### config.mk
export PLATFORM = asap7
export DESIGN_NAME = gray_counter
export DESIGN_NICKNAME = d
export VERILOG_FILES = /design/src/rtl/gray_counter.sv
export SDC_FILE = /design/constraint.sdc
export NUM_CORES = 1
export LEC_CHECK = 0
export BUFFER_PORTS_ARGS = -buffer_cell BUFx3_ASAP7_75t_R
export CORE_MARGIN = 2
export CORE_UTILIZATION = 49
export CORNER = TC
export CTS_BUF_LIST = BUFx4_ASAP7_75t_R
export DETAILED_ROUTE_END_ITERATION = 7
export GPL_TIMING_DRIVEN = 1
export HOLD_SLACK_MARGIN = 15.0
export PLACE_DENSITY = 0.85
export SYNTH_ARGS = -nofsm -noshare
export SYNTH_HDL_FRONTEND = slang
export SYNTH_SLANG_ARGS = --single-unit
### constraint.sdc
# times in ps, capacitances in fF
create_clock -name clk -period 240 [get_ports clk]
set_input_delay 48 -clock clk [delete_from_list [all_inputs] [get_ports clk]]
set_output_delay 48 -clock clk [all_outputs]
set_load 0.5 [all_outputs]
### src/rtl/gray_counter.sv
// ---------------------------------------------------------------------------
// gray_counter
//
// Purpose:
//   Registered up/down counter that presents its count in Gray code and in
//   binary at the same time. The counter also accepts a parallel binary load.
//   It is intended for clock-domain-crossing FIFO pointers and position
//   encoders, where only one output bit may change per step.
//
// Parameters:
//   WIDTH  count width in bits (2..32)
//   INIT   binary count value applied by reset, truncated to WIDTH bits
//
// Ports:
//   clk       in   1      single clock, rising-edge active
//   rst       in   1      synchronous active-high reset
//   en        in   1      count enable, one step per cycle while high
//   up        in   1      direction (1 = increment, 0 = decrement)
//   load      in   1      parallel load strobe (has priority over en)
//   load_bin  in   WIDTH  binary value captured when load = 1
//   gray_out  out  WIDTH  registered Gray code of the count
//   bin_out   out  WIDTH  registered binary count
//   tc        out  1      registered terminal-count flag
//
// Configuration macro:
//   GRAY_COUNTER_SAT_EN
//     Undefined (default): the count wraps modulo 2^WIDTH. tc pulses for one
//       cycle after each wrapping step.
//     Defined: the count saturates at 0 and 2^WIDTH-1. A step that would
//       leave the range is blocked. tc is high for the cycle after every
//       blocked step.
// ---------------------------------------------------------------------------
module gray_counter #(
   parameter int unsigned WIDTH = 4,
   parameter int unsigned INIT  = 0
) (
   input  logic             clk,
   input  logic             rst,
   input  logic             en,
   input  logic             up,
   input  logic             load,
   input  logic [WIDTH-1:0] load_bin,
   output logic [WIDTH-1:0] gray_out,
   output logic [WIDTH-1:0] bin_out,
   output logic             tc
);

   // The action the counter takes this cycle when it is not in reset.
   // Reset is handled directly in the register process.
   typedef enum logic [1:0] {
      OP_HOLD = 2'd0,
      OP_LOAD = 2'd1,
      OP_STEP = 2'd2
   } op_e;

   localparam logic [WIDTH-1:0] INIT_BIN  = INIT[WIDTH-1:0];
   localparam logic [WIDTH-1:0] INIT_GRAY = INIT_BIN ^ (INIT_BIN >> 1);
   localparam logic [WIDTH-1:0] ONE       = {{(WIDTH-1){1'b0}}, 1'b1};
   localparam logic [WIDTH-1:0] ALL_ONES  = {WIDTH{1'b1}};
   localparam logic [WIDTH-1:0] ALL_ZEROS = {WIDTH{1'b0}};

   // Registered state. The Gray code has its own flop so that gray_out and
   // bin_out come straight from registers and switch on the same edge.
   logic [WIDTH-1:0] cnt_q,  cnt_d;
   logic [WIDTH-1:0] gray_q, gray_d;
   logic             tc_q,   tc_d;

   // Intermediate step logic.
   op_e              op;
   logic             at_max;
   logic             at_min;
   logic             boundary;
   logic [WIDTH-1:0] cnt_inc;
   logic [WIDTH-1:0] cnt_dec;
   logic [WIDTH-1:0] step_cnt;

   // Binary to reflected Gray code. Adjacent binary values always differ in
   // exactly one Gray bit. This includes the wrap between all-ones and zero.
   function automatic logic [WIDTH-1:0] bin_to_gray(input logic [WIDTH-1:0] b);
      return b ^ (b >> 1);
   endfunction

   // Decode the action for this cycle. load beats en, so a load cycle never
   // steps, whatever the state of en and up.
   always_comb begin
      op = OP_HOLD;
      if (load) begin
         op = OP_LOAD;
      end else if (en) begin
         op = OP_STEP;
      end
   end

   // Work out the candidate stepped count and detect the range boundary.
   // A "boundary" step is one that would wrap: up from all-ones, or down
   // from zero. In wrap mode the modular add/subtract already yields the
   // wrapped value. In saturating mode such a step is blocked and the count
   // is kept. Either way the boundary step raises tc on the next cycle.
   always_comb begin
      at_max   = (cnt_q == ALL_ONES);
      at_min   = (cnt_q == ALL_ZEROS);
      boundary = up ? at_max : at_min;
      cnt_inc  = cnt_q + ONE;
      cnt_dec  = cnt_q - ONE;
`ifdef GRAY_COUNTER_SAT_EN
      if (boundary) begin
         step_cnt = cnt_q;
      end else begin
         step_cnt = up ? cnt_inc : cnt_dec;
      end
`else
      step_cnt = up ? cnt_inc : cnt_dec;
`endif
   end

   // Next-state selection. By default the count and Gray code hold and tc
   // drops, because tc only marks the cycle straight after a boundary step.
   // The Gray code is derived from the next binary value. That way the
   // registered Gray output never lags the registered binary output.
   always_comb begin
      cnt_d  = cnt_q;
      gray_d = gray_q;
      tc_d   = 1'b0;
      case (op)
         OP_LOAD: begin
            cnt_d  = load_bin;
            gray_d = bin_to_gray(load_bin);
         end
         OP_STEP: begin
            cnt_d  = step_cnt;
            gray_d = bin_to_gray(step_cnt);
            tc_d   = boundary;
         end
         default: begin
            cnt_d  = cnt_q;
            gray_d = gray_q;
            tc_d   = 1'b0;
         end
      endcase
   end

   // State registers with synchronous reset. Reset wins over load and en.
   // It restores the INIT count together with its matching Gray code.
   always_ff @(posedge clk) begin
      if (rst) begin
         cnt_q  <= INIT_BIN;
         gray_q <= INIT_GRAY;
         tc_q   <= 1'b0;
      end else begin
         cnt_q  <= cnt_d;
         gray_q <= gray_d;
         tc_q   <= tc_d;
      end
   end

   // All outputs come directly from flops. No input reaches an output
   // through combinational logic.
   assign bin_out  = cnt_q;
   assign gray_out = gray_q;
   assign tc       = tc_q;

endmodule

# == Word-level counts from Yosys, hierarchy flattened ==
# Index checks and enable logic that the tools add are counted.
# totals
register_bits,9
inputBits,9
out_inout_bits,9
# classes
add_sub_neg,2
eq_ne,3
muxes,6
bitwise,3
n_reduce_logical,3
# ops
op,n
$pmux W4 S2,2
$xor A4 B3 Y4,2
$add A4 B1 Y4 const B,1
$eq A4 B4 Y1 const B,1
$logic_not A4 Y1,1
$mux W2,2
$mux W4,1
$sub A4 B1 Y4 const B,1
$eq A2 B1 Y1 const B,1
$eq A2 B2 Y1 const B,1
$reduce_bool A2 Y1,1
$reduce_or A2 Y1,1
$mux W1,1
$not A1 Y1,1

# == Depth between registers and ports, before layout ==
# Gate-level depths: netlist (run 1).
# logic_depth
depth_word,5
mapped_depth,6
mapped_depth_nobuf,6

# == Worst setup path after synthesis (run 1) ==
# Ideal clock, no wire load.
# synth_timing
path_type,register to register
startpoint,"register cnt_q[0], in the netlist bin_out[0]"
endpoint,"register gray_q[2], in the netlist gray_out[2]"
setup_time_ps,18.4
t_arrival_ps,242.2
t_required_ps,221.6
setup_slack_ps,-20.6
stages_incl_launch_ff,7
n_path_buf,0
cell_sequence,DFFHQNx1 -> FAx1 -> XNOR2x1 -> XNOR2x1 -> XNOR2x1 -> XNOR2x1 -> OA21x2
# synth_via
elab_chain_cells,4
elab_cells_between_ends,5
classes_between,add/sub: 2; mux: 2; bitwise: 1
# synth_rtl
element,line,text
start: declaration,64,"logic [WIDTH-1:0] cnt_q, cnt_d;"
start signal: assignment,150,cnt_q <= cnt_d;
$sub A4 B1 Y4 or $add A4 B1 Y4 (tied branches),"104, 103",
$mux W4 (*),112,step_cnt = up ? cnt_inc : cnt_dec;
$xor A4 B3 Y4 (*),80,return b ^ (b >> 1);
$pmux W4 S2 (*),124,case (op)
end signal: assignment,151,gray_q <= gray_d;
end: declaration,65,"logic [WIDTH-1:0] gray_q, gray_d;"
# Every way passes the cells marked *; elsewhere a longest branch is shown, timed or not.
# A chain may end at the register's enable or synchronous reset.

# == Worst setup path in the final report (run 1) ==
# Same ends and word-level chain as after synthesis.

==> results.cfg, run 1 <==
[critical_path]
worstSetupStartpointType = flip-flop
worst-endpoint-arrival_ps = 282
critical_path.reg2reg.startpoint = bin_out[0]
rrSetupSlack_ps = -6
critical_path_required_ps = 276
crit_path_frequent_cell = XNOR2x1_ASAP7_75t_R
worstSetupEndpointType = flip-flop
crit_type = reg2reg
cp.buffers_inverters = 0
cp-startpoint = bin_out[0]
critical_path_fanouts_max = 3
cpLargestDelayFamily = XOR/XNOR gates
cp_slowest_cell = DFFHQNx1_ASAP7_75t_R
critical_path.max_stage_delay_ps = 61
critical_path.cell_chain = FAx1 -> XNOR2x1 -> XNOR2x1 -> XNOR2x1 -> XNOR2x1 -> OA21x2

[job]
max-cap-violations = 0

[sta]
max_slew.worst_pin.slew_ps = 58.87
fmax_mhz = 4068
hold_violation_total_from_the_final_report = 0
report.final.slew_viol_count = 0
min_period_over_period_pct = 102.4
tns_ps = -5.830
setup_viol = 1
setup_skew_ps = 1.505
rsz0062_at_grt = yes
post-route-min-period_ps = 245.8
slew-limit-headroom_pct = 81.60
timing.final.ws_setup_ps = -5.830

[cells_and_area]
nNetsFinal = 102
finalNonFillerCells = 120
syn_to_final_growth_pct = 30.75
post_route_cells_drive_above_1_share_pct = 48.89
fill_cells = 90
antennaDiodeCount = 0
design_area_um2 = 11.59

[route]
post-route-drc-count = 0
first_pass_iters = 4
wl_m4_um = 16
dr_total_vias = 614
routed_wirelength_um = 177
post_drt_wl_per_cell_um = 1.475
ant_nets = 0
drt_iter0_drc = 5
routed_via_density = 5.117
detailroute.wirelength.m3_um = 83
routedLengthm2_um = 64

[floorplan]
die-width_um = 8.253
floorplan.rows = 15
io_pins = 18
design.die.area_um2 = 68.11
initial_core_util_pct = 52.64
core_region_area_um2 = 16.84
die_height_um = 8.253

[hold_path]
hold_path_class = in2reg
holdCritStartpoint = rst

[yosys]
ys_top_cells_by_area = DFFHQNx1_ASAP7_75t_R 26%, XNOR2x1_ASAP7_75t_R 9.9%, OA21x2_ASAP7_75t_R 6.9%
ys.warnings.count = 1
ys_seq_area_share_pct = 26.32
ys_top_cells_by_count = 10 x INVx1_ASAP7_75t_R, 8 x DFFHQNx1_ASAP7_75t_R, 6 x OA21x2_ASAP7_75t_R, 5 x NAND2x1_ASAP7_75t_R, 5 x XNOR2x1_ASAP7_75t_R
synthArstFlopShare_pct = 0
yosys.cell_types.count = 25
synth_flop_cell = DFFHQNx1_ASAP7_75t_R
synth_seq_cells = 8
yosys.cell_count.top_type = INVx1_ASAP7_75t_R
synth_area_um2 = 8.865
synthDominantCellAreaShare_pct = 26.32
synthesis.instances = 70
synth_fp_nets = 80
synth_top_area_cell = DFFHQNx1_ASAP7_75t_R
synthesis.area_per_instance_um2 = 0.1266

[place]
globalplace.congestion = 0.5097
port_buffers = 17
place_area_um2 = 11.20
placed_cells = 116
hpwl_um = 142.3

[global_routing]
via_count_of_the_first_global_routing_pass = 657
globalRoute.totalOverflow = 0
grt_max_degree = 12
global_route.usage.total_pct = 3.371
global_route_wire_length_before_repair_um = 295

[clocking]
number_of_clock_sinks = 8
clock-root-buffer = BUFx4_ASAP7_75t_R
numCtsBuffers = 3
cts_hold_buf = 0
clock_tree_from_tritoncts = built
cts_max_level = 1
cts_max_path_bufs = 2
clkLatencyLatePin_ps = 46
clkSlewWorstSetupHoldPaths_ps = 13

[outcome]
status = finished, violations left
violations = negative setup slack

[power]
power_leakage_uw = 0.009384
vdd_drop_max_mv = 5.123
powerDensity_nw_per_um2 = 11750
-- kinds of logic (layout without fill, tap and decap cells) --
kind of cell | Yosys count | after routing | synth area share [%]
and+or+nand+nor | 19 | 19 | 21.71
buffers and inverters | 17 | 37 | 10.36
AOI/OAI and AO/OA | 15 | 15 | 20.39
DFF | 8 | 8 | 26.32
xor gates and xnor gates | 10 | 10 | 18.91
adders and majority gates | 1 | 1 | 2.303
-- final timing paths --
kind / to / cells after the start
max: gray_out[2] / 6
min: gray_out[1] / 2
max reg2reg: gray_out[2] / 6
min reg2reg: gray_out[1] / 3
-- metal layers --
| metal | part of all wire, % | vias to the layer above | global-route usage (%) |
|---|---|---|---|
| M3 | 47 | 30 | 6.202 |
| M1 | - | 257 | - |
| M2 | 36 | 315 | 6.440 |
| M7 | 0 | - | 0 |
| M5 | 6.8 | 0 | 2.143 |
| M6 | 0 | 0 | 0 |
| M4 | 9.0 | 12 | 1.814 |
-- power breakdown --
part / switching (uW) / leakage, uW / internal, uW
registers: 3.08 / 0.00181 / 44.1
logic: 23.1 / 0.00722 / 29.4
clock network: 14.1 / 0.000358 / 22.4
-- cell usage in the layout (no fill, tap or decap) --
cell and instances:
AOI211x1_ASAP7_75t_R 2, INVx2_ASAP7_75t_R 2, OR4x2_ASAP7_75t_R 2, OR2x2_ASAP7_75t_R 1, FAx1_ASAP7_75t_R 1, AO21x1_ASAP7_75t_R 1
XNOR2x1_ASAP7_75t_R 5, OR3x1_ASAP7_75t_R 3, AND3x1_ASAP7_75t_R 1, NOR3x1_ASAP7_75t_R 1, AND2x4_ASAP7_75t_R 1, INVx1_ASAP7_75t_R 10
AO221x1_ASAP7_75t_R 1, OA21x2_ASAP7_75t_R 6, NAND2x1_ASAP7_75t_R 5, OA211x2_ASAP7_75t_R 2, NOR2x1_ASAP7_75t_R 4, NAND3x1_ASAP7_75t_R 1
XNOR2x2_ASAP7_75t_R 3, XOR2x2_ASAP7_75t_R 2, OAI22x1_ASAP7_75t_R 1, BUFx4_ASAP7_75t_R 3, OAI21x1_ASAP7_75t_R 2, BUFx3_ASAP7_75t_R 21
DFFHQNx1_ASAP7_75t_R 8, INVx3_ASAP7_75t_R 1
-- flip-flops by register name, indices dropped and copies added, names as in the netlist --
name      count
bin_out       4
gray_out      3
tc            1
-- through the flow --
step	util (%)	worst slack [ps]	hold WS, ps	total power (uW)
2_1_floorplan	-	-18.36	55.96	85.74
3_3_place_gp	66.49	-10.76	72.51	98.39
3_5_place_dp	66.49	-14.30	72.79	99.30
4_1_cts	68.31	-6.452	23.15	134.9
5_1_grt	68.83	-9.715	25.09	140.4
6_report	68.83	-5.830	23.68	136.2
-- timing repair --
action                     in CTS  in global routing
pin swaps                       0                  3
resized for setup               0                  0
hold endpoints to repair        0                  0
setup buffers                   0                  1
setup endpoints to repair       1                  3
-- cell type report --
cell class | count | area (um^2) | share of cell area [%]
clock buffer | 3 | 0.3062 | 2.642
timing repair buffer | 21 | 1.837 | 15.85
tap | 30 | 0.8748 | 7.547
sequential | 8 | 2.333 | 20.13
inverter | 13 | 0.6269 | 5.409
multi-input combinational | 45 | 5.613 | 48.43
(Power assumes the default switching activity.)
==> run 2: changes to the inputs <==
--- a/config.mk
+++ b/config.mk
@@ -9,7 +9,7 @@
 export CORE_MARGIN = 2
 export CORE_UTILIZATION = 49
 export CORNER = TC
-export CTS_BUF_LIST = BUFx4_ASAP7_75t_R
+export CTS_BUF_LIST = BUFx8_ASAP7_75t_R
 export DETAILED_ROUTE_END_ITERATION = 7
 export GPL_TIMING_DRIVEN = 1
 export HOLD_SLACK_MARGIN = 15.0
==> run 2 against run 1 <==
Combinational power about the same. Via count increased by 1.5%. Die area unchanged. Clock power increased by 57%. Total power increased by 16%. Hold slack improved by 5.5 ps. First-iteration DRC count increased by 120%. Global-route usage about the same. Core utilization increased by 1.3 points. Sequential power about the same. Flip-flop and latch count unchanged. Clock-buffer cell count unchanged. The run still ends with negative setup slack unresolved.
==> results.cfg, run 2 (synthesis results as in run 1) <==
[cells_and_area]
antennaDiodeCount = 0
largest_register_ff_count = 4
finalNonFillerCells = 120
layout.cells.most_common = BUFx3_ASAP7_75t_R
layout_common_cells = 21 x BUFx3_ASAP7_75t_R, 10 x INVx1_ASAP7_75t_R, 8 x DFFHQNx1_ASAP7_75t_R
post_route_cells_drive_above_1_share_pct = 48.89
nNetsFinal = 102
fill_cells = 88
syn_to_final_growth_pct = 33.22

[floorplan]
core_region_area_um2 = 16.84
design.die.area_um2 = 68.11
die_height_um = 8.253
io_pins = 18
floorplan.rows = 15
die-width_um = 8.253
initial_core_util_pct = 52.64

[sta]
slew-limit-headroom_pct = 82.11
fin_worst_hold_slack_ps = 29.22
min_period_over_period_pct = 103.0
tns_ps = -7.208
report.final.slew_viol_count = 0
setup_skew_ps = 0.7354
timing.final.ws_setup_ps = -7.208
post-route-min-period_ps = 247.2
hold_violation_total_from_the_final_report = 0
setup_viol = 1
fmax_mhz = 4045
rsz0062_at_grt = yes
max_slew.worst_pin.slew_ps = 57.26

[clocking]
cts_hold_buf = 0
cts_max_path_bufs = 2
clkSlewWorstSetupHoldPaths_ps = 10
number_of_clock_sinks = 8
cts.repair.resized = 0
clock-root-buffer = BUFx8_ASAP7_75t_R
clkLatencyLatePin_ps = 41
clock_tree_from_tritoncts = built
numCtsBuffers = 3
cts_max_level = 1

[place]
globalplace.congestion = 0.5097
port_buffers = 17
hpwl_um = 142.3
placed_cells = 116

[critical_path]
worstSetupStartpointType = flip-flop
critical_path_fanouts_max = 3
cpLargestDelayFamily = XOR/XNOR gates
worst-endpoint-arrival_ps = 278
worstSetupEndpointType = flip-flop
critical_path_required_ps = 270
cp_slowest_cell = DFFHQNx1_ASAP7_75t_R
cp.buffers_inverters = 0
crit_type = reg2reg
critical_path.max_stage_delay_ps = 60
critical_path.cell_chain = FAx1 -> XNOR2x1 -> XNOR2x1 -> XNOR2x1 -> XNOR2x1 -> OA21x2
crit_path_frequent_cell = XNOR2x1_ASAP7_75t_R

[power]
power_leakage_uw = 0.009742
share_comb_of_total_power_pct = 33.5
vdd_drop_max_mv = 4.469
powerDensity_nw_per_um2 = 13330
net-switching-power_uw = 41.45
power.internal_uw = 115.9
p_seq_share_pct = 30.1
power_switching_share_pct = 26.34
pwr-share-clk_pct = 36.4

[route]
drt_iter0_drc = 11
routed_wirelength_um = 179
post_drt_wl_per_cell_um = 1.492
first_pass_iters = 2
ant_nets = 0
routed_via_density = 5.192
routedLengthm2_um = 63
dr_total_vias = 623
post-route-drc-count = 0
detailroute.wirelength.m3_um = 87
wl_m4_um = 16

[global_routing]
via_count_of_the_first_global_routing_pass = 685
global_route.usage.total_pct = 3.403
grt_max_degree = 12
globalRoute.totalOverflow = 0
global_route_wire_length_before_repair_um = 298

[hold_path]
hold_path_class = in2reg

[outcome]
violations = negative setup slack
status = finished, violations left

[job]
max-cap-violations = 0
[run 2: changes by cell type in the layout (fill, tap and decap cells not counted)]
| cell | change |
|---|---|
| BUFx4_ASAP7_75t_R | -3 |
| BUFx8_ASAP7_75t_R | +3 |
[run 2: worst register-to-register path, stage by stage (launching register included)]
cell and delay (ps):
DFFHQNx1_ASAP7_75t_R 60, FAx1_ASAP7_75t_R 35, XNOR2x1_ASAP7_75t_R 30, XNOR2x1_ASAP7_75t_R 33, XNOR2x1_ASAP7_75t_R 30, XNOR2x1_ASAP7_75t_R 25
OA21x2_ASAP7_75t_R 22
[run 2: final timing paths]
kind               start     endpoint  slack (ps)  depth (start not counted)
max           bin_out[0]  gray_out[2]          -7                          6
min                  rst  gray_out[1]          29                          2
max reg2reg   bin_out[0]  gray_out[2]          -7                          6
min reg2reg  gray_out[1]  gray_out[1]          81                          3
[run 2: cell type report]
class | count | area, um^2 | area share [%]
multi-input combinational | 45 | 5.613 | 47.53
sequential | 8 | 2.333 | 19.75
timing repair buffer | 21 | 1.837 | 15.56
tap | 30 | 0.8748 | 7.407
inverter | 13 | 0.6269 | 5.309
clock buffer | 3 | 0.5249 | 4.444
[run 2: layer usage]
metal  GRT usage, %  up-vias  share of wire (%)
M1                -      256                  -
M2            6.126      328                 35
M3            6.658       27                 49
M4            1.693       12                8.9
M5            2.205        0                6.7
M6                0        0                  0
M7                0        -                  0
[run 2: through the flow]
step                      total power (uW)  setup WS, ps  instance area [um^2]  util (%)
after floorplan                      85.74        -18.36                 8.865         -
after global placement               98.39        -10.76                 11.20     66.49
after detailed placement             99.30        -14.30                 11.20     66.49
after CTS                            156.0        -7.680                 11.72     69.61
after global routing                 161.5        -11.23                 11.81     70.13
final                                157.4        -7.208                 11.81     70.13
[run 2: power groups by stage]
stage	Combinational, uW	Clock (uW)	Sequential [uW]
floorplan	37.1	0	48.6
global placement	50.2	0	48.2
detailed placement	51.0	0	48.3
CTS	51.5	57.1	47.4
global route	55.2	58.7	47.6
finish	52.7	57.3	47.4
[run 2: what timing repair did]
action                                  in CTS  in global routing
pin swaps                                    0                  3
setup buffers                                0                  1
endpoints found under the setup margin       1                  3
==> run 3: changes to the inputs <==
--- a/config.mk
+++ b/config.mk
@@ -14,6 +14,7 @@
 export GPL_TIMING_DRIVEN = 1
 export HOLD_SLACK_MARGIN = 15.0
 export PLACE_DENSITY = 0.85
+export SETUP_SLACK_MARGIN = 15.0
 export SYNTH_ARGS = -nofsm -noshare
 export SYNTH_HDL_FRONTEND = slang
 export SYNTH_SLANG_ARGS = --single-unit
==> run 3 against run 2 <==
The run still ends with negative setup slack unresolved. Cell count unchanged. Flip-flop and latch count unchanged. Sequential power about the same. Critical endpoint unchanged. Die area unchanged. Critical path type unchanged. Highest routed layer unchanged. First-iteration DRC count up 9.1%. Non-clock buffer count unchanged. Clock power about the same. Sequential share of layout area unchanged.
==> results.cfg, run 3 (synthesis results as in run 1) <==
[floorplan]
floorplan.rows = 15
die_height_um = 8.253
initial_core_util_pct = 52.64
design.die.area_um2 = 68.11
io_pins = 18
die-width_um = 8.253
core_region_area_um2 = 16.84

[cells_and_area]
syn_to_final_growth_pct = 33.22
layout_common_cells = 21 x BUFx3_ASAP7_75t_R, 10 x INVx1_ASAP7_75t_R, 8 x DFFHQNx1_ASAP7_75t_R
post_route_cells_drive_above_1_share_pct = 48.89
layout.cells.most_common = BUFx3_ASAP7_75t_R
antennaDiodeCount = 0
nNetsFinal = 102
largest_register_ff_count = 4
design_area_um2 = 11.81

[critical_path]
crit_type = reg2reg
worst-endpoint-arrival_ps = 274
critical_path.cell_chain = FAx1 -> XNOR2x1 -> XNOR2x1 -> XNOR2x1 -> XNOR2x1 -> OA21x2
critical_path_fanouts_max = 3
cp.buffers_inverters = 0
worstSetupEndpointType = flip-flop
rrSetupSlack_ps = -4
worstSetupStartpointType = flip-flop
cp_slowest_cell = DFFHQNx1_ASAP7_75t_R
crit_path_frequent_cell = XNOR2x1_ASAP7_75t_R
critical_path_required_ps = 271
critical_path.max_stage_delay_ps = 59
cpLargestDelayFamily = XOR/XNOR gates

[clocking]
clock-root-buffer = BUFx8_ASAP7_75t_R
cts_max_path_bufs = 2
clkLatencyLatePin_ps = 42
numCtsBuffers = 3
number_of_clock_sinks = 8
clkSlewWorstSetupHoldPaths_ps = 10
cts_max_level = 1
clock_tree_from_tritoncts = built

[sta]
timing.final.ws_setup_ps = -3.766
setup_viol = 1
post-route-min-period_ps = 243.8
slew-limit-headroom_pct = 82.93
report.final.slew_viol_count = 0
rsz0062_at_grt = yes
hold_violation_total_from_the_final_report = 0
setup_skew_ps = 0.6816
fmax_mhz = 4102
max_slew.worst_pin.slew_ps = 54.63
min_period_over_period_pct = 101.6
fin_worst_hold_slack_ps = 28.41

[route]
dr_total_vias = 607
wl_m4_um = 14
post-route-drc-count = 0
ant_nets = 0
detailroute.wirelength.m3_um = 72
routedLengthm2_um = 63
first_pass_iters = 2
drt_iter0_drc = 12
routed_wirelength_um = 164
routed_via_density = 5.058
post_drt_wl_per_cell_um = 1.367

[power]
power_leakage_uw = 0.009743
vdd_drop_max_mv = 4.214
powerDensity_nw_per_um2 = 13270

[global_routing]
global_route.usage.total_pct = 3.267
global_route_wire_length_before_repair_um = 274
via_count_of_the_first_global_routing_pass = 622
grt_max_degree = 12
globalRoute.totalOverflow = 0

[place]
hpwl_um = 136.5
globalplace.congestion = 0.4923
port_buffers = 17
place_area_um2 = 11.20
pre_cts_ws_ps = -12.72

[outcome]
status = finished, violations left
violations = negative setup slack

[job]
max-cap-violations = 0

[hold_path]
hold_path_class = in2reg
## run 3: report_power, final
part	internal, uW	leakage (uW)	switching, uW
sequential	44.3	0.00181	2.95
clock	42.2	0.000716	15.4
combinational	29.2	0.00722	22.7
total	116	0.00974	41.0
## run 3: through the flow
step / total power (uW) / utilization, % / setup TNS (ps) / std cells
floorplan: 85.69 / - / -38.57 / 70
global placement: 98.40 / 66.49 / -16.19 / 116
detailed placement: 99.01 / 66.49 / -19.44 / 116
CTS: 157.7 / 70.13 / -4.976 / 120
global route: 162.4 / 70.13 / -16.32 / 120
finish: 156.8 / 70.13 / -3.766 / 120
## run 3: final timing paths
| kind | startpoint | end | cells after the start |
|---|---|---|---|
| max | bin_out[0] | gray_out[2] | 6 |
| min | rst | gray_out[1] | 2 |
| max reg2reg | bin_out[0] | gray_out[2] | 6 |
| min reg2reg | gray_out[1] | gray_out[1] | 3 |
## run 3: per-layer routing
layer	up-vias	part of all wire [%]	global-route usage (%)
M7	-	0	0
M4	12	8.5	1.632
M3	32	44	5.518
M2	309	38	6.335
M1	254	-	-
M6	0	0	0
M5	0	8.5	2.756
## run 3: final cells by class
type	instances	area, um^2
clock buffer	3	0.5249
fill	80	5.030
inverter	13	0.6269
multi-input combinational	45	5.613
sequential	8	2.333
tap	30	0.8748
timing repair buffer	21	1.837
## run 3: worst reg2reg max path: cells and delay by family, from the launching register on
family                     cells  stage delay (ps)
AOI/OAI and AO/OA              1               22
xor gates and xnor gates       4              118
adders and majority gates      1               34
DFF                            1               59
## run 3: repair_timing
action,in CTS,in global routing
endpoints found under the setup margin,3,3
setup buffers,1,0
pin swaps,2,0
hold buffers,0,0
hold endpoints to repair,0,0
resized for setup,0,0
